This run uses the IHP SG13G2 PDK with a modified .lib file. The gates' delay, capacitance and power values were changed, so the results differ from those of the original IHP SG13G2. The other PDK files (.lef, .gds, wire RC) are unchanged.

`src/rtl/fp_accumulator_pkg.sv`:
```
// Shared field layout, saturation constant and FSM encoding for fp_accumulator
// and its single-precision adder.
package fp_accumulator_pkg;

    localparam int SIGN_BIT = 31;
    localparam int EXP_MSB  = 30;
    localparam int EXP_LSB  = 23;
    localparam int FRAC_W   = 23;

    localparam logic [7:0]  EXP_MAX       = 8'hFF;
    localparam logic [30:0] FP_MAX_FINITE = {8'hFE, 23'h7FFFFF};

    typedef enum logic [1:0] {
        S_EMPTY = 2'd0,
        S_ACC   = 2'd1,
        S_OUT   = 2'd2
    } state_t;

    function automatic logic [7:0] fp_exp(input logic [31:0] x);
        return x[EXP_MSB:EXP_LSB];
    endfunction

    function automatic logic fp_is_zero(input logic [31:0] x);
        return (x[EXP_MSB:0] == 31'd0);
    endfunction

    function automatic logic [31:0] fp_saturate(input logic sign);
        return {sign, FP_MAX_FINITE};
    endfunction

endpackage

```
`src/rtl/fp_accumulator_adder.sv`:
```
// fp_adder: combinational single-precision adder with truncating alignment and
// normalisation; overflow produces a signed infinity, exact cancellation gives +0.
import fp_accumulator_pkg::*;

module fp_adder (
    input  logic [31:0] a,
    input  logic [31:0] b,
    output logic [31:0] sum
);

    logic        a_big;
    logic [31:0] x;
    logic [31:0] y;
    logic [7:0]  ex;
    logic [7:0]  ey;
    logic [7:0]  ex_eff;
    logic [7:0]  ey_eff;
    logic [23:0] mx;
    logic [23:0] my;
    logic [7:0]  diff;
    logic [23:0] my_sh;
    logic [24:0] raw;
    logic [4:0]  lz;
    logic        found;
    logic [8:0]  e_inc;
    logic [7:0]  shift_dn;

    always_comb begin
        a_big = (a[EXP_MSB:0] >= b[EXP_MSB:0]);
        x     = a_big ? a : b;
        y     = a_big ? b : a;
        ex    = fp_exp(x);
        ey    = fp_exp(y);
        // Subnormals share the exponent of the smallest normal, without hidden bit.
        ex_eff = (ex == 8'd0) ? 8'd1 : ex;
        ey_eff = (ey == 8'd0) ? 8'd1 : ey;
        mx     = {(ex != 8'd0), x[FRAC_W-1:0]};
        my     = {(ey != 8'd0), y[FRAC_W-1:0]};
        diff   = ex_eff - ey_eff;
        my_sh  = my >> diff;

        if (x[SIGN_BIT] == y[SIGN_BIT]) begin
            raw = {1'b0, mx} + {1'b0, my_sh};
        end else begin
            raw = {1'b0, mx} - {1'b0, my_sh};
        end

        lz    = 5'd0;
        found = 1'b0;
        for (int i = 23; i >= 0; i--) begin
            if (!found && raw[i]) begin
                lz    = 5'(23 - i);
                found = 1'b1;
            end
        end

        e_inc    = {1'b0, ex_eff} + 9'd1;
        shift_dn = ex_eff - 8'd1;
        sum      = 32'd0;

        if (ex == EXP_MAX) begin
            sum = x;
        end else if (raw == 25'd0) begin
            sum = 32'd0;
        end else if (raw[24]) begin
            if (e_inc >= 9'd255) begin
                sum = {x[SIGN_BIT], EXP_MAX, 23'd0};
            end else begin
                sum = {x[SIGN_BIT], e_inc[7:0], raw[23:1]};
            end
        end else if ({3'b000, lz} < ex_eff) begin
            sum = {x[SIGN_BIT], ex_eff - {3'b000, lz}, 23'(raw[22:0] << lz)};
        end else begin
            sum = {x[SIGN_BIT], 8'd0, 23'(raw[22:0] << shift_dn)};
        end
    end

endmodule

```
`src/rtl/fp_accumulator.sv`:
```
// Streaming single-precision frame accumulator around one fp_adder.
// Optional macro FP_ACC_OVF_EN: saturate to largest finite and flag sticky overflow.
import fp_accumulator_pkg::*;

module fp_accumulator #(
    parameter int MAX_LEN = 256,
    parameter int CNT_W   = 9
) (
    input  logic             clk,
    input  logic             rst,
    input  logic             in_valid,
    output logic             in_ready,
    input  logic [31:0]      in_data,
    input  logic             in_last,
    output logic             out_valid,
    input  logic             out_ready,
    output logic [31:0]      out_sum,
    output logic [CNT_W-1:0] out_count,
    output logic             out_ovf
);

    // state   | meaning
    // S_EMPTY | waiting for first word of a frame, acc gets loaded directly
    // S_ACC   | mid-frame, each word is added into acc
    // S_OUT   | frame result held until the consumer takes it

    state_t           state_q, state_d;
    logic [31:0]      acc_q, acc_d;
    logic [CNT_W-1:0] count_q, count_d;
    logic [CNT_W-1:0] count_inc;
    logic [31:0]      add_sum;
    logic [31:0]      cand;
    logic             in_xfer;

    fp_adder u_fp_adder (
        .a   (acc_q),
        .b   (in_data),
        .sum (add_sum)
    );

`ifdef FP_ACC_OVF_EN
    logic ovf_q, ovf_d;
`endif

    assign in_ready  = (state_q != S_OUT);
    assign out_valid = (state_q == S_OUT);
    assign out_sum   = acc_q;
    assign out_count = count_q;
    assign in_xfer   = in_valid && in_ready;
    assign count_inc = count_q + 1'b1;

    always_comb begin
        state_d = state_q;
        acc_d   = acc_q;
        count_d = count_q;
        cand    = acc_q;
`ifdef FP_ACC_OVF_EN
        ovf_d   = ovf_q;
`endif

        case (state_q)
            S_EMPTY: begin
                if (in_xfer) begin
                    cand    = in_data;
                    count_d = CNT_W'(1);
                    state_d = (in_last || MAX_LEN == 1) ? S_OUT : S_ACC;
                end
            end
            S_ACC: begin
                if (in_xfer) begin
                    count_d = count_inc;
                    // Zero operands bypass the adder so its zero handling never matters.
                    if (fp_is_zero(in_data)) begin
                        cand = acc_q;
                    end else if (fp_is_zero(acc_q)) begin
                        cand = in_data;
                    end else begin
                        cand = add_sum;
                    end
                    state_d = (in_last || count_inc == CNT_W'(MAX_LEN)) ? S_OUT : S_ACC;
                end
            end
            S_OUT: begin
                if (out_ready) begin
                    state_d = S_EMPTY;
                    count_d = '0;
`ifdef FP_ACC_OVF_EN
                    ovf_d   = 1'b0;
`endif
                end
            end
            default: begin
                state_d = S_EMPTY;
            end
        endcase

        if (in_xfer) begin
`ifdef FP_ACC_OVF_EN
            if (fp_exp(cand) == EXP_MAX || fp_exp(in_data) == EXP_MAX) begin
                acc_d = fp_saturate(cand[SIGN_BIT]);
                ovf_d = 1'b1;
            end else begin
                acc_d = cand;
            end
`else
            acc_d = cand;
`endif
        end
    end

    always_ff @(posedge clk) begin
        if (rst) begin
            state_q <= S_EMPTY;
            acc_q   <= 32'd0;
            count_q <= '0;
        end else begin
            state_q <= state_d;
            acc_q   <= acc_d;
            count_q <= count_d;
        end
    end

`ifdef FP_ACC_OVF_EN
    always_ff @(posedge clk) begin
        if (rst) begin
            ovf_q <= 1'b0;
        end else begin
            ovf_q <= ovf_d;
        end
    end

    assign out_ovf = ovf_q;
`else
    assign out_ovf = 1'b0;
`endif

endmodule

```
`config.mk`:
```
export PLATFORM = ihp-sg13g2
export DESIGN_NAME = fp_accumulator
export DESIGN_NICKNAME = d
export VERILOG_FILES = /design/src/rtl/fp_accumulator_pkg.sv /design/src/rtl/fp_accumulator_adder.sv /design/src/rtl/fp_accumulator.sv
export SDC_FILE = /design/constraint.sdc
export NUM_CORES = 1
export LEC_CHECK = 0
export BUFFER_PORTS_ARGS = -buffer_cell sg13g2_buf_2
export CORE_AREA = 20 20 287 290
export DETAILED_ROUTE_END_ITERATION = 8
export DIE_AREA = 0 0 307 310
export GPL_TIMING_DRIVEN = 0
export LIB_FILES = /design/modified/sg13g2_stdcell_typ_1p20V_25C.lib
export PLACE_DENSITY = 0.59
export SETUP_SLACK_MARGIN = 0.1
export SYNTH_ARGS = -nofsm -noshare
export SYNTH_HDL_FRONTEND = slang
export SYNTH_SLANG_ARGS = --single-unit
```
`constraint.sdc`:
```
create_clock -name clk -period 5.2 [get_ports clk]
set_input_delay 0 -clock clk [delete_from_list [all_inputs] [get_ports clk]]
set_output_delay 0 -clock clk [all_outputs]
set_load 0.05 [all_outputs]
```
`ihp-sg13g2_excerpts/config.mk`:
```
# From ihp-sg13g2/config.mk (excerpt)
# A value set with ?= is a default, which the design's own settings replace.
export DONT_USE_CELLS += \
sg13g2_lgcp_1 \
sg13g2_sighold \
sg13g2_slgcp_1 \
sg13g2_dfrbp_2
export IO_PLACER_V ?= Metal2
export IO_PLACER_H ?= Metal3
export CORE_MARGIN ?= 17.5
export PLACE_DENSITY ?= 0.65
export MIN_ROUTING_LAYER    ?= Metal2
export MAX_ROUTING_LAYER    ?= Metal5
```
`ihp-sg13g2_excerpts/tech.lef`:
```
# From ihp-sg13g2/lef/sg13g2_tech.lef (excerpt)
LAYER Metal2
  TYPE ROUTING ;
  DIRECTION VERTICAL ;
  PITCH 0.48 ;
  WIDTH 0.20 ;
END Metal2
LAYER Metal3
  TYPE ROUTING ;
  DIRECTION HORIZONTAL ;
  PITCH 0.42 ;
  WIDTH 0.20 ;
END Metal3
LAYER Metal4
  TYPE ROUTING ;
  DIRECTION VERTICAL ;
  PITCH 0.48 ;
  WIDTH 0.20 ;
END Metal4
LAYER Metal5
  TYPE ROUTING ;
  DIRECTION HORIZONTAL ;
  PITCH 0.42 ;
  WIDTH 0.20 ;
END Metal5
# From ihp-sg13g2/lef/sg13g2_stdcell.lef (excerpt)
SITE CoreSite
  CLASS CORE ;
  SIZE 0.48 BY 3.78 ;
END CoreSite
```
`ihp-sg13g2_excerpts/setRC.tcl`:
```
# From ihp-sg13g2/setRC.tcl (excerpt)
# kohm/um and pF/um, for estimates until the routed wires are extracted.
set_layer_rc -layer Metal2 -resistance 2.53519E-03 -capacitance 1.69121E-04
set_layer_rc -layer Metal3 -resistance 1.54329E-03 -capacitance 1.82832E-04
set_layer_rc -layer Metal4 -resistance 6.31424E-04 -capacitance 1.66454E-04
set_layer_rc -layer Metal5 -resistance 6.84051E-04 -capacitance 8.57431E-05
set_wire_rc -signal -resistance 2.07259E-03 -capacitance 1.73072E-04
set_wire_rc -clock -resistance 2.48603E-03 -capacitance 1.44812E-04
```
`ihp-sg13g2_excerpts/modified/cells.lib`:
```
/* modified .lib: these are not the original PDK's values */
/* An excerpt, not the whole library; the values are the modified ones that the flow read. Cells:
   for some kinds of gate, the type with the most total area after synthesis of the first run. Some
   cells of the worst setup path after synthesis of the first run are included. Some of that path's
   arcs have their delay table, with only the index points near the path's slews and loads. Of an
   arc's conditions, only those that set its delay on the path are kept. Further tables are
   examples, with their first few index points only. Everything else is left out. */
/* /design/modified/sg13g2_stdcell_typ_1p20V_25C.lib (modified) */
library (sg13g2_stdcell_typ_1p20V_25C) {
  delay_model : table_lookup;
  capacitive_load_unit (1,pf);
  leakage_power_unit : "1pW";
  time_unit : "1ns";
  voltage_unit : "1V";
  input_threshold_pct_fall : 50;
  input_threshold_pct_rise : 50;
  nom_voltage : 1.2;
  output_threshold_pct_fall : 50;
  output_threshold_pct_rise : 50;
  slew_lower_threshold_pct_fall : 20;
  slew_lower_threshold_pct_rise : 20;
  slew_upper_threshold_pct_fall : 80;
  slew_upper_threshold_pct_rise : 80;
  power_lut_template (POWER_7x7ds1) {
    variable_1 : input_transition_time;
    variable_2 : total_output_net_capacitance;
  }
  lu_table_template (TIMING_DELAY_7x7ds1) {
    variable_1 : input_net_transition;
    variable_2 : total_output_net_capacitance;
  }
  power_lut_template (passive_POWER_7x1ds1) {
    variable_1 : input_transition_time;
  }
  cell (sg13g2_a21oi_1) {
    area : 9.072;
    cell_leakage_power : 124.78;
    pin (Y) {
      direction : "output";
      function : "!((A1*A2)+B1)";
    }
    pin (A1) {
      direction : "input";
      capacitance : 0.002381;
    }
    pin (A2) {
      direction : "input";
      capacitance : 0.0024091;
    }
    pin (B1) {
      direction : "input";
      capacitance : 0.00227385;
    }
  }
  cell (sg13g2_a221oi_1) {
    area : 14.5152;
    pin (Y) {
      direction : "output";
      function : "!((A1*A2)+(B1*B2)+C1)";
      timing () {
        related_pin : "B2";
        timing_sense : negative_unate;
        timing_type : combinational;
        when : "(A1 * !A2 * B1 * !C1)";
        cell_rise (TIMING_DELAY_7x7ds1) {
          index_1 ("0.0186, 0.0966, 0.174");
          index_2 ("0.001, 0.0234, 0.039");
          values ( \
            "0.0966024, 0.27621, 0.399738", \
            "0.12264, 0.303831, 0.427658", \
            "0.14174, 0.327907, 0.451885" \
          );
        }
      }
    }
    pin (A1) {
      direction : "input";
      capacitance : 0.00234357;
    }
    pin (A2) {
      direction : "input";
      capacitance : 0.00237195;
    }
    pin (B1) {
      direction : "input";
      capacitance : 0.00231038;
    }
    pin (B2) {
      direction : "input";
      capacitance : 0.00238627;
    }
    pin (C1) {
      direction : "input";
      capacitance : 0.00225616;
    }
  }
  cell (sg13g2_and2_1) {
    area : 9.072;
    cell_leakage_power : 207.791;
    pin (X) {
      direction : "output";
      function : "(A*B)";
      timing () {
        related_pin : "A";
        timing_sense : positive_unate;
        timing_type : combinational;
        cell_rise (TIMING_DELAY_7x7ds1) {
          index_1 ("0.0186, 0.0966, 0.174");
          index_2 ("0.001, 0.0234");
          values ( \
            "0.0583418, 0.118872", \
            "0.0866687, 0.148056", \
            "0.105258, 0.167372" \
          );
        }
      }
    }
    pin (A) {
      direction : "input";
      capacitance : 0.00249171;
    }
    pin (B) {
      direction : "input";
      capacitance : 0.0024854;
    }
  }
  cell (sg13g2_buf_1) {
    area : 7.2576;
    cell_leakage_power : 169.888;
    pin (X) {
      direction : "output";
      function : "A";
    }
    pin (A) {
      direction : "input";
      capacitance : 0.00194652;
    }
  }
  cell (sg13g2_buf_2) {
    area : 9.072;
    pin (X) {
      direction : "output";
      function : "A";
      timing () {
        related_pin : "A";
        timing_sense : positive_unate;
        timing_type : combinational;
        cell_fall (TIMING_DELAY_7x7ds1) {
          index_1 ("0.0186, 0.0966, 0.174");
          index_2 ("0.001, 0.0468");
          values ( \
            "0.065321, 0.131148", \
            "0.104142, 0.171359", \
            "0.129665, 0.19892" \
          );
        }
      }
    }
    pin (A) {
      direction : "input";
      capacitance : 0.00225256;
    }
  }
  cell (sg13g2_dfrbpq_1) {
    area : 48.9888;
    cell_leakage_power : 1000.61;
    pin (Q) {
      direction : "output";
      function : "IQ";
      timing () {
        related_pin : "CLK";
        timing_sense : non_unate;
        timing_type : rising_edge;
        cell_rise (TIMING_DELAY_7x7ds1) {
          index_1 ("0.0186, 0.0966, 0.174");
          index_2 ("0.0648, 0.108");
          values ( \
            "0.228985, 0.310273", \
            "0.254759, 0.336102", \
            "0.272117, 0.353434" \
          );
        }
      }
    }
    pin (CLK) {
      direction : "input";
      capacitance : 0.00310204;
      internal_power () {
        rise_power (passive_POWER_7x1ds1) {
          index_1 ("0.0186, 0.0966");
          values ( \
            "0.0118201, 0.0114067" \
          );
        }
      }
    }
    pin (D) {
      direction : "input";
      capacitance : 0.00158997;
    }
    pin (RESET_B) {
      direction : "input";
      capacitance : 0.00569706;
    }
    ff (IQ,IQN) {
      clear : "RESET_B'";
      clocked_on : "CLK";
      next_state : "D";
    }
  }
  cell (sg13g2_inv_1) {
    area : 5.4432;
    cell_leakage_power : 127.896;
    pin (Y) {
      direction : "output";
      function : "!(A)";
      timing () {
        related_pin : "A";
        timing_sense : negative_unate;
        timing_type : combinational;
        cell_rise (TIMING_DELAY_7x7ds1) {
          index_1 ("0.0186, 0.0966, 0.174");
          index_2 ("0.001, 0.0234, 0.039");
          values ( \
            "0.0189195, 0.0781051, 0.117886", \
            "0.0366467, 0.117189, 0.158555", \
            "0.0455026, 0.148148, 0.194338" \
          );
        }
      }
    }
    pin (A) {
      direction : "input";
      capacitance : 0.00321154;
    }
  }
  cell (sg13g2_mux2_1) {
    area : 18.144;
    cell_leakage_power : 458.191;
    pin (X) {
      direction : "output";
      function : "(!S*A0)+(S*A1)";
      timing () {
        related_pin : "S";
        timing_sense : negative_unate;
        timing_type : combinational;
        when : "(A0 * !A1)";
        cell_fall (TIMING_DELAY_7x7ds1) {
          index_1 ("0.0186, 0.0966");
          index_2 ("0.001, 0.0234, 0.039");
          values ( \
            "0.0956388, 0.141232, 0.16616", \
            "0.118674, 0.164218, 0.18923" \
          );
        }
      }
      internal_power () {
        related_pin : "S";
        rise_power (POWER_7x7ds1) {
          index_1 ("0.0186, 0.0966");
          index_2 ("0.001, 0.0234, 0.039");
          values ( \
            "0.00889523, 0.00926822, 0.00929517", \
            "0.00880572, 0.0091598, 0.00921703" \
          );
        }
      }
    }
    pin (A0) {
      direction : "input";
      capacitance : 0.00225225;
    }
    pin (A1) {
      direction : "input";
      capacitance : 0.00233653;
    }
    pin (S) {
      direction : "input";
      capacitance : 0.00409075;
    }
  }
  cell (sg13g2_nand2_1) {
    area : 7.2576;
    cell_leakage_power : 98.3072;
    pin (Y) {
      direction : "output";
      function : "!(A*B)";
    }
    pin (A) {
      direction : "input";
      capacitance : 0.00265506;
    }
    pin (B) {
      direction : "input";
      capacitance : 0.00273987;
    }
  }
  cell (sg13g2_nand4_1) {
    area : 10.8864;
    pin (Y) {
      direction : "output";
      function : "!(A*B*C*D)";
      timing () {
        related_pin : "A";
        timing_sense : negative_unate;
        timing_type : combinational;
        cell_fall (TIMING_DELAY_7x7ds1) {
          index_1 ("0.0186, 0.0966, 0.174");
          index_2 ("0.001, 0.0234, 0.039");
          values ( \
            "0.040571, 0.167709, 0.254688", \
            "0.0591315, 0.191346, 0.27865", \
            "0.0722091, 0.214949, 0.302803" \
          );
        }
      }
    }
    pin (A) {
      direction : "input";
      capacitance : 0.00264135;
    }
    pin (B) {
      direction : "input";
      capacitance : 0.00276951;
    }
    pin (C) {
      direction : "input";
      capacitance : 0.00278674;
    }
    pin (D) {
      direction : "input";
      capacitance : 0.00275939;
    }
  }
  cell (sg13g2_nor2_1) {
    area : 7.2576;
    cell_leakage_power : 102.825;
    pin (Y) {
      direction : "output";
      function : "!(A+B)";
    }
    pin (A) {
      direction : "input";
      capacitance : 0.00310149;
    }
    pin (B) {
      direction : "input";
      capacitance : 0.00297744;
    }
  }
  cell (sg13g2_nor4_2) {
    area : 21.7728;
    pin (Y) {
      direction : "output";
      function : "!(A+B+C+D)";
      timing () {
        related_pin : "D";
        timing_sense : negative_unate;
        timing_type : combinational;
        cell_rise (TIMING_DELAY_7x7ds1) {
          index_1 ("0.0966, 0.174, 0.3294");
          index_2 ("0.001, 0.0468, 0.078");
          values ( \
            "0.0683644, 0.288769, 0.435255", \
            "0.0824839, 0.31034, 0.456684", \
            "0.102233, 0.355808, 0.503021" \
          );
        }
      }
    }
    pin (A) {
      direction : "input";
      capacitance : 0.00587406;
    }
    pin (B) {
      direction : "input";
      capacitance : 0.0058315;
    }
    pin (C) {
      direction : "input";
      capacitance : 0.0057855;
    }
    pin (D) {
      direction : "input";
      capacitance : 0.00564465;
    }
  }
  cell (sg13g2_o21ai_1) {
    area : 9.072;
    cell_leakage_power : 229.218;
    pin (Y) {
      direction : "output";
      function : "!((A1+A2)*B1)";
      timing () {
        related_pin : "A1";
        timing_sense : negative_unate;
        timing_type : combinational;
        cell_fall (TIMING_DELAY_7x7ds1) {
          index_1 ("0.0186, 0.0966, 0.174");
          index_2 ("0.001, 0.0234");
          values ( \
            "0.0329033, 0.100383", \
            "0.0519807, 0.125354", \
            "0.0638191, 0.146472" \
          );
        }
      }
      internal_power () {
        related_pin : "B1";
        rise_power (POWER_7x7ds1) {
          index_1 ("0.0186, 0.0966");
          index_2 ("0.001, 0.0234");
          values ( \
            "0.00193328, 0.00251954", \
            "0.0017582, 0.0022501" \
          );
        }
      }
    }
    pin (A1) {
      direction : "input";
      capacitance : 0.00333783;
    }
    pin (A2) {
      direction : "input";
      capacitance : 0.00330719;
    }
    pin (B1) {
      direction : "input";
      capacitance : 0.00317753;
    }
  }
  cell (sg13g2_or2_1) {
    area : 9.072;
    cell_leakage_power : 156.257;
    pin (X) {
      direction : "output";
      function : "(A+B)";
      timing () {
        related_pin : "B";
        timing_sense : positive_unate;
        timing_type : combinational;
        cell_rise (TIMING_DELAY_7x7ds1) {
          index_1 ("0.0186, 0.0966, 0.174");
          index_2 ("0.001, 0.0234");
          values ( \
            "0.0521907, 0.117816", \
            "0.0863646, 0.152687", \
            "0.107793, 0.174958" \
          );
        }
      }
    }
    pin (A) {
      direction : "input";
      capacitance : 0.00264156;
    }
    pin (B) {
      direction : "input";
      capacitance : 0.00245792;
    }
  }
  cell (sg13g2_tiehi) {
    area : 7.2576;
    cell_leakage_power : 77.2279;
    pin (L_HI) {
      direction : "output";
      function : "1";
    }
  }
  cell (sg13g2_xnor2_1) {
    area : 14.5152;
    cell_leakage_power : 358.371;
    pin (Y) {
      direction : "output";
      function : "!(A^B)";
    }
    pin (A) {
      direction : "input";
      capacitance : 0.00590288;
    }
    pin (B) {
      direction : "input";
      capacitance : 0.00534273;
    }
  }
  cell (sg13g2_xor2_1) {
    area : 14.5152;
    pin (X) {
      direction : "output";
      function : "(A^B)";
      timing () {
        related_pin : "A";
        timing_sense : non_unate;
        timing_type : combinational;
        cell_fall (TIMING_DELAY_7x7ds1) {
          index_1 ("0.0186, 0.0966, 0.174");
          index_2 ("0.001, 0.0234, 0.039");
          values ( \
            "0.0473493, 0.148682, 0.21726", \
            "0.0784358, 0.188706, 0.257734", \
            "0.0987912, 0.223276, 0.295122" \
          );
        }
      }
    }
    pin (A) {
      direction : "input";
      capacitance : 0.00603253;
    }
    pin (B) {
      direction : "input";
      capacitance : 0.00539239;
    }
  }
}
```
# results with the modified .lib
======== The excerpt's cells in the synthesized netlist of the first run ========
instances and area
  cell type                      number  area of all instances (sq um)
  mux2_1                         136     2467.6
  dfrbpq_1                       43      2106.5
  o21ai_1                        202     1832.5
  nand2_1                        207     1502.3
  buf_1                          194     1408.0
  a21oi_1                        142     1288.2
  nor2_1                         170     1233.8
  a221oi_1                       70      1016.1
  xnor2_1                        69      1001.5
  buf_2                          69      626.0
  and2_1                         55      499.0
  inv_1                          82      446.3
  xor2_1                         30      435.5
  nand4_1                        39      424.6
  or2_1                          27      244.9
  nor4_2                         5       108.9
  tiehi                          1       7.3
  types not in the excerpt (27)  606     8070.4
  total                          2147    24719.3

======== Slew, load and delay along the worst setup path after synthesis of the first run ========
OpenSTA, ideal clock, no wires.
start of the path
  path kind ............................... reg2reg
  clock arrival at the launching flip-flop .. 0.0000 ns
arcs
  cell type        arc       transitions   input transition (ns)  load capacitance (pF)  cell delay (ns)  output arrival (ns)
  dfrbpq_1         CLK -> Q  rise -> rise  0.0000                 0.0649                 0.2230           0.2230
  buf_16           A -> X    rise -> rise  0.1832                 0.0219                 0.1332           0.3562
  xor2_1           A -> X    rise -> fall  0.0295                 0.0227                 0.1510           0.5072
  nor4_2           D -> Y    fall -> rise  0.1568                 0.0113                 0.1301           0.6373
  nand4_1          A -> Y    rise -> fall  0.1336                 0.0053                 0.0916           0.7289
  a221oi_1         C1 -> Y   fall -> rise  0.0788                 0.0023                 0.0833           0.8122
  buf_2            A -> X    rise -> rise  0.0891                 0.0114                 0.1134           0.9256
  or2_1            B -> X    rise -> rise  0.0405                 0.0075                 0.0808           1.0065
  buf_8            A -> X    rise -> rise  0.0415                 0.0214                 0.0802           1.0867
  a21o_2           B1 -> X   rise -> rise  0.0270                 0.0149                 0.0735           1.1602
  buf_16           A -> X    rise -> rise  0.0457                 0.0445                 0.0832           1.2434
  buf_2            A -> X    rise -> rise  0.0280                 0.0586                 0.1578           1.4011
  [25 not listed]  -         -             -                      -                      -                -
  a221oi_1         B2 -> Y   fall -> rise  0.0346                 0.0034                 0.1215           4.1764
  o21ai_1          A1 -> Y   rise -> fall  0.1018                 0.0072                 0.0734           4.2498
  buf_8            A -> X    fall -> fall  0.0491                 0.0225                 0.0911           4.3409
  mux2_2           S -> X    fall -> rise  0.0268                 0.0149                 0.1067           4.4477
  buf_16           A -> X    rise -> rise  0.0354                 0.0430                 0.0775           4.5252
  mux2_1           S -> X    rise -> fall  0.0272                 0.0022                 0.1006           4.6258
  buf_2            A -> X    fall -> fall  0.0242                 0.0089                 0.0795           4.7053
  mux2_1           A0 -> X   fall -> fall  0.0293                 0.0050                 0.0791           4.7844
  or2_1            A -> X    fall -> fall  0.0282                 0.0025                 0.1006           4.8850
  a22oi_1          A1 -> Y   fall -> rise  0.0266                 0.0034                 0.0641           4.9492
  o21ai_1          A1 -> Y   rise -> fall  0.0630                 0.0023                 0.0480           4.9972
  a221oi_1         A2 -> Y   fall -> rise  0.0276                 0.0016                 0.1145           5.1117
at the end point
  arrival time ............................ 5.1117 ns
  required time ........................... 5.1077 ns
  path slack .............................. -0.0040 ns

# results with the modified .lib
==> impl_metrics.env, run 1 <==
export IMPL_drt_initial_drc_count=1569
export IMPL_detailedRoute_firstPassIterationCount=5
export IMPL_timing_hold_worst_start="in_valid"
export IMPL_initial_utilization_pct=35.07
export IMPL_cellInternalPower_mw=3.301
export IMPL_leakage_nw=3657
export IMPL_dpl_cell_count=2349
export IMPL_holdPathStages=3
export IMPL_routed_via_density=7.009
export IMPL_routed_wire_length_per_instance_microns=34.87
export IMPL_timing_final_crit_share_pct=120.4
export IMPL_power_frac_seq_pct=9.1
export IMPL_ff2ff_setup_slack_ns=-1.06
export IMPL_crit_top_cell="buf_8"
export IMPL_cts_htree_levels=3
export IMPL_grt_usage_pct=11.70
export IMPL_maxSlewHeadroom_pct=84.01
export IMPL_power_density_cells_mw_per_mm2=197.8
export IMPL_max_freq_mhz=159.8
export IMPL_wirelength_mm=89.90
export IMPL_ys_warn_count=1
export IMPL_synthMostInstantiatedCell="nand2_1"
export IMPL_metal4_wirelength_mm=10.44
export IMPL_synthDominantCellAreaShare_pct=9.982
export IMPL_grt_max_degree=9
export IMPL_well_tap_count=0
export IMPL_syn_inst_count=2147
export IMPL_area_growth_pct=23.08
export IMPL_power_switching_mw=2.713
export IMPL_failed_checks="setup timing"
export IMPL_die_height_microns=310
export IMPL_drv_fanout=0
export IMPL_yosysTopAreaCell="mux2_1"
export IMPL_required_ns=5.26
export IMPL_grt_pass1_wl_mm=127.7
export IMPL_wl_metal2_mm=39.38
export IMPL_grt_metal3_usage_pct=18.94
export IMPL_die_area_sq_mm=0.09517
export IMPL_antenna_violations_before_repair=0
export IMPL_max_vdd_ir_drop_uv=5647
export IMPL_hold_violations=0
export IMPL_cts_max_path_buffers=2
export IMPL_critPathMaxFanout=8
export IMPL_layoutNonFillerInstCount=2578
export IMPL_combinationalPowerShare_pct=86.1
export IMPL_r2r_start="out_sum[26]"
export IMPL_std_cell_rows=70
export IMPL_worstReg2RegEnd="out_sum[5]"
export IMPL_fin_max_slew_vios=0
export IMPL_average_cell_area_after_synthesis_sq_um=11.51
export IMPL_setup_violations=31
export IMPL_netlist_top_cells_count="nand2_1 (207), o21ai_1 (202), buf_1 (194)"
export IMPL_clkTransAtPathRegs_ns=0.04
export IMPL_critical_path_slowest_cell="a221oi_1"
export IMPL_detailroute_via_count=18070
export IMPL_design_core_area_sq_mm=0.07049
export IMPL_whs_ns=0.02642
export IMPL_worstSetupPathType="reg2reg"
export IMPL_yosys_cell_types_count=44
export IMPL_cpPeakStageDelay_ns=0.24
export IMPL_grt_pass1_vias=17110
export IMPL_port_buffers=46
export IMPL_antenna_violating_nets_post_route=0
export IMPL_gr_total_overflow=0
export IMPL_ys_flop_type="dfrbpq_1"
export IMPL_swShare_pct=45.08
export IMPL_fp_dieW_microns=307
export IMPL_grt_setup_unrepaired="yes"
export IMPL_end_kind="flop"
export IMPL_tritoncts_num_buffers=9
export IMPL_worst_setup_skew_after_layout_ns=0.01034
export IMPL_gp_congestion=0.5605
export IMPL_drcViolationCount=0
export IMPL_global_route_usage_metal2_pct=26.97
export IMPL_cts_tree="done"
export IMPL_nets=2610
export IMPL_grt_most_used_layer="Metal2"
export IMPL_cts_root_buffer="buf_8"
export IMPL_power_frac_clock_pct=4.7
export IMPL_final_min_clock_period_ns=6.258
export IMPL_clock_sinks=43
export IMPL_reg2regPathDepth=55
export IMPL_share_of_final_layout_standard_cells_stronger_than_drive_strength_1_pct=17.57
export IMPL_top_level_ports=81
export IMPL_gr_usage_metal4_pct=1.736
export IMPL_slew_at_the_pin_with_the_worst_max_slew_slack_ns=0.4010
export IMPL_netlist_area_sq_mm=0.02472
export IMPL_num_fill_cells=4533
export IMPL_number_of_register_bits_inferred_by_synthesis=43
export IMPL_worst_slack_ns=-1.058
export IMPL_max_cap_violations=0
export IMPL_timing_hold_worst_class="in2reg"
export IMPL_hpwlAfterDp_mm=72.29
export IMPL_metal3_wirelength_mm=39.71
export IMPL_cp_data_arrival_time_ns=6.32
export IMPL_crit_path_start_kind="flop"
export IMPL_seq_area_frac_synth_pct=8.522
export IMPL_worst_hold_path_endpoint="out_count[0]"
export IMPL_clk_insertion_delay_late_ns=0.20
export IMPL_ys_top_cells_by_area="mux2_1 (10%), dfrbpq_1 (8.5%), o21ai_1 (7.4%)"
export IMPL_num_antenna_cells=0
export IMPL_status="complete, but fails checks"
-- per-stage QoR --
stage / util [%] / total power [mW] / setup slack (ns) / area [sq um] / setup TNS (ns)
floorplan: - / 3.535 / 0.08021 / 25110 / 0
global placement: 36.21 / 4.517 / -1.293 / 25530 / -30.93
detailed placement: 37.38 / 4.631 / -3.306 / 26350 / -93.08
CTS: 41.49 / 5.520 / -1.065 / 29250 / -27.32
global route: 43.17 / 6.323 / -1.453 / 30430 / -39.28
finish: 43.17 / 6.017 / -1.058 / 30430 / -27.03
-- flip-flops by register name, summed over array words and instances (netlist names) --
register	cells
out_sum	32
out_count	9
state_q	2
-- kinds of logic (layout without fill, tap and decap cells) --
logic type,after synthesis,in the layout,share of synthesized area (%)
compound gates,532,532,22.51
mux,165,165,14.23
simple gates,877,877,31.79
xor+xnor,99,99,5.813
other cells,2,44,0.05872
flops,43,43,8.522
buf+inv,429,818,17.07
-- placed cells by master (no fill, tap or decap), types with 18 or more instances in the layout --
master    synthesis  layout
nor2b_1          43      40
a221oi_1         70      70
a22oi_1          50      50
mux2_1          136     132
nor3_2            3      23
and3_1           19      18
mux4_1           26      26
tiehi             1      43
buf_4            45      56
dfrbpq_1         43      39
buf_2            69     155
buf_16            9      32
or2_1            27      27
nand2b_1         55      52
buf_8            28      87
o21ai_1         202     202
buf_1           194     402
nor3_1           68      48
nand3_1          79      79
a21oi_2           8      25
and2_1           55      55
and4_1           19      18
xnor2_1          69      69
nor4_1           38      27
nand2_1         207     201
a21oi_1         142     125
nand4_1          39      39
inv_1            82      80
a21o_1           56      56
xor2_1           30      30
nor2_1          170     158
-- routing by layer --
layer | part of all wire [%] | up-vias
Metal5 | 0.41 | -
Metal4 | 12 | 45
Metal3 | 44 | 1213
Metal2 | 44 | 8492
Metal1 | - | 8318
-- critical path, delay by kind of cell (launching register included) --
kind	cells	cell delay [ns]
AND/OR/NAND/NOR	8	0.88
flip-flops	1	0.13
buffers and inverters	24	2.59
multiplexers	3	0.31
XOR/XNOR	2	0.24
AO/OA/AOI/OAI	18	1.98
-- power by group through the flow --
stage	clock network, mW	registers (mW)	logic [mW]
after floorplan	0	0.596	2.94
after global placement	0	0.556	3.96
after detailed placement	0	0.556	4.08
after CTS	0.284	0.550	4.69
after global routing	0.298	0.552	5.47
final	0.285	0.549	5.18
-- worst max-delay path by stage --
stage	from	to	cells past startpoint
after floorplan	out_sum[27]	out_sum[17]	50
after global placement	out_sum[27]	out_sum[5]	49
after detailed placement	out_sum[27]	out_sum[22]	58
after CTS	out_sum[27]	out_sum[21]	57
after global routing	out_sum[26]	out_sum[5]	56
final	out_sum[26]	out_sum[5]	55
-- area by class of cell --
class / count / area, sq um / share of cell area (%)
Clock buffer: 16 / 299.4 / 0.9839
Sequential cell: 43 / 2114 / 6.947
Buffer: 345 / 4284 / 14.08
Inverter: 84 / 482.6 / 1.586
Multi-Input combinational cell: 1673 / 18840 / 61.91
Tie cell: 44 / 319.3 / 1.049
Timing Repair Buffer: 373 / 4090 / 13.44
-- timing repair --
action	4_1_cts	5_1_grt
endpoints found under the setup margin	32	32
hold buffers	2	0
setup buffers	147	64
hold endpoints to repair	2	0
pin swaps	105	107
resized for setup	226	99
No activity file was read; power rests on OpenSTA's default activity.
==> run 2: changes to the inputs <==
==> constraint.sdc (replaced) <==
create_clock -name clk -period 5.2 [get_ports clk]
set_input_delay 0 -clock clk [delete_from_list [all_inputs] [get_ports clk]]
set_output_delay 0 -clock clk [all_outputs]
set_load 0.01 [all_outputs]
# results with the modified .lib
==> impl_metrics.env, run 2 (synthesis gave the netlist of run 1 again) <==
export IMPL_status="complete, but fails checks"
export IMPL_failed_checks="setup timing"
export IMPL_detailroute_via_count=18110
export IMPL_reg2regPathDepth=66
export IMPL_detailedRoute_firstPassIterationCount=5
export IMPL_gr_total_overflow=0
export IMPL_clock_sinks=43
export IMPL_critPathCapture="out_sum[17]"
export IMPL_cts_max_path_buffers=2
export IMPL_grt_usage_pct=11.87
export IMPL_layout_common_cells="buf_1 (385), nand2_1 (203), o21ai_1 (202)"
export IMPL_max_freq_mhz=148.9
export IMPL_gr_usage_metal4_pct=1.307
export IMPL_initial_utilization_pct=35.07
export IMPL_grt_pass1_vias=16730
export IMPL_share_of_final_layout_standard_cells_stronger_than_drive_strength_1_pct=16.19
export IMPL_cpPeakStageDelay_ns=0.29
export IMPL_crit_top_cell="buf_1"
export IMPL_drt_initial_drc_count=1802
export IMPL_max_cap_violations=0
export IMPL_fin_max_slew_vios=0
export IMPL_grt_setup_unrepaired="yes"
export IMPL_required_ns=5.29
export IMPL_multi_input_comb_area_sq_mm=0.01879
export IMPL_worstSetupPathType="reg2reg"
export IMPL_end_kind="flop"
export IMPL_layout_area_seq_sq_mm=0.002108
export IMPL_whs_ns=0.03240
export IMPL_routed_via_density=7.148
export IMPL_cts_root_buffer="buf_8"
export IMPL_antenna_violating_nets_post_route=0
export IMPL_worst_setup_skew_after_layout_ns=0.01183
export IMPL_area_growth_pct=19.10
export IMPL_hpwlAfterDp_mm=72.75
export IMPL_well_tap_count=0
export IMPL_num_antenna_cells=0
export IMPL_die_height_microns=310
export IMPL_post_place_ws_ns=-3.468
export IMPL_r2r_start="out_sum[27]"
export IMPL_routed_wire_length_per_instance_microns=35.80
export IMPL_grt_metal3_usage_pct=18.94
export IMPL_timing_final_crit_share_pct=129.2
export IMPL_final_min_clock_period_ns=6.717
export IMPL_path_buf_inv=36
export IMPL_utilization_pct=41.77
export IMPL_cts_tree="done"
export IMPL_top_level_ports=81
export IMPL_fp_dieW_microns=307
export IMPL_maxSlewHeadroom_pct=81.83
export IMPL_largest_register_ffs=32
export IMPL_drcViolationCount=0
export IMPL_commonest_non_fill_non_tap_cell_in_the_layout="buf_1"
export IMPL_clkTransAtPathRegs_ns=0.04
export IMPL_slew_at_the_pin_with_the_worst_max_slew_slack_ns=0.4557
export IMPL_worst_slack_ns=-1.517
export IMPL_critPathMaxFanout=8
export IMPL_cts_htree_levels=3
export IMPL_cp_data_arrival_time_ns=6.81
export IMPL_die_area_sq_mm=0.09517
export IMPL_tritoncts_num_buffers=9
export IMPL_antenna_violations_before_repair=0
export IMPL_grt_max_degree=9
export IMPL_setup_violations=32
export IMPL_worst_path_stages=66
export IMPL_port_buffers=46
export IMPL_ff2ff_setup_slack_ns=-1.52
export IMPL_worstReg2RegEnd="out_sum[17]"
export IMPL_timing_hold_worst_class="in2reg"
export IMPL_path_delay_family="buffers and inverters"
export IMPL_num_fill_cells=4624
export IMPL_critical_path_slowest_cell="xnor2_1"
export IMPL_nets=2567
export IMPL_max_vdd_ir_drop_uv=8558
export IMPL_drv_fanout=0
export IMPL_design_core_area_sq_mm=0.07049
export IMPL_clk_insertion_delay_late_ns=0.20
export IMPL_grt_pass1_wl_mm=129.2
export IMPL_grt_most_used_layer="Metal2"
export IMPL_std_cell_rows=70
export IMPL_crit_path_start_kind="flop"
export IMPL_leakage_nw=3698
export IMPL_gp_congestion=0.5589
export IMPL_wirelength_mm=90.68
export IMPL_global_route_usage_metal2_pct=28.20
export IMPL_power_density_cells_mw_per_mm2=198.2
export IMPL_critPathLaunch="out_sum[27]"
export IMPL_hold_violations=0
-- run 2: how the worst min path moves through the flow --
stage | startpoint | to | cells past startpoint
2_1_floorplan | in_data[31] | out_sum[31] | 2
3_3_place_gp | in_data[31] | out_sum[31] | 3
3_5_place_dp | in_data[31] | out_sum[31] | 3
4_1_cts | in_valid | out_count[0] | 3
5_1_grt | in_valid | out_count[0] | 3
6_report | in_valid | out_count[0] | 3
-- run 2: what timing repair did --
action | CTS | global route
hold buffers | 2 | 0
resized for setup | 202 | 47
pin swaps | 98 | 67
endpoints found under the hold margin | 2 | 0
gates cloned | 0 | 0
endpoints found under the setup margin | 32 | 32
setup buffers | 144 | 25
-- run 2: worst register-to-register path, delay by kind of cell, from the launching register on --
family,cells,stage delay [ns]
AOI/OAI and AO/OA,13,1.27
xor gates and xnor gates,4,0.70
buffers and inverters,36,2.97
DFF,1,0.13
muxes,2,0.21
and+or+nand+nor,11,1.32
-- run 2: final cells by class --
class,instances,area share (%)
clock buffers,14,0.9675
tie cells,44,1.085
repair buffers,331,11.79
multi-input cells,1673,63.81
flip-flops and latches,43,7.160
inverters,84,1.639
plain buffers,344,13.54
-- run 2: power by group --
group	switching, mW	total (mW)	internal [mW]
combinational	2.54	5.00	2.46
sequential	0.0229	0.550	0.527
clock	0.115	0.283	0.165
total	2.68	5.84	3.16
-- run 2: stage by stage --
stage / std cells / cell area (sq um) / total power, mW / TNS [ns]
after floorplan: 2189 / 25030 / 3.455 / 0
after global placement: 2235 / 25440 / 4.440 / -30.85
after detailed placement: 2349 / 26270 / 4.553 / -95.86
after CTS: 2508 / 28940 / 5.447 / -30.32
after global routing: 2533 / 29440 / 6.115 / -52.71
final: 2533 / 29440 / 5.835 / -41.39
-- run 2: metal layers --
metal   wire length (microns)  up-vias
Metal4                  10770       45
Metal5                    268        -
Metal3                  39660     1318
Metal1                      -     8222
Metal2                  39980     8521
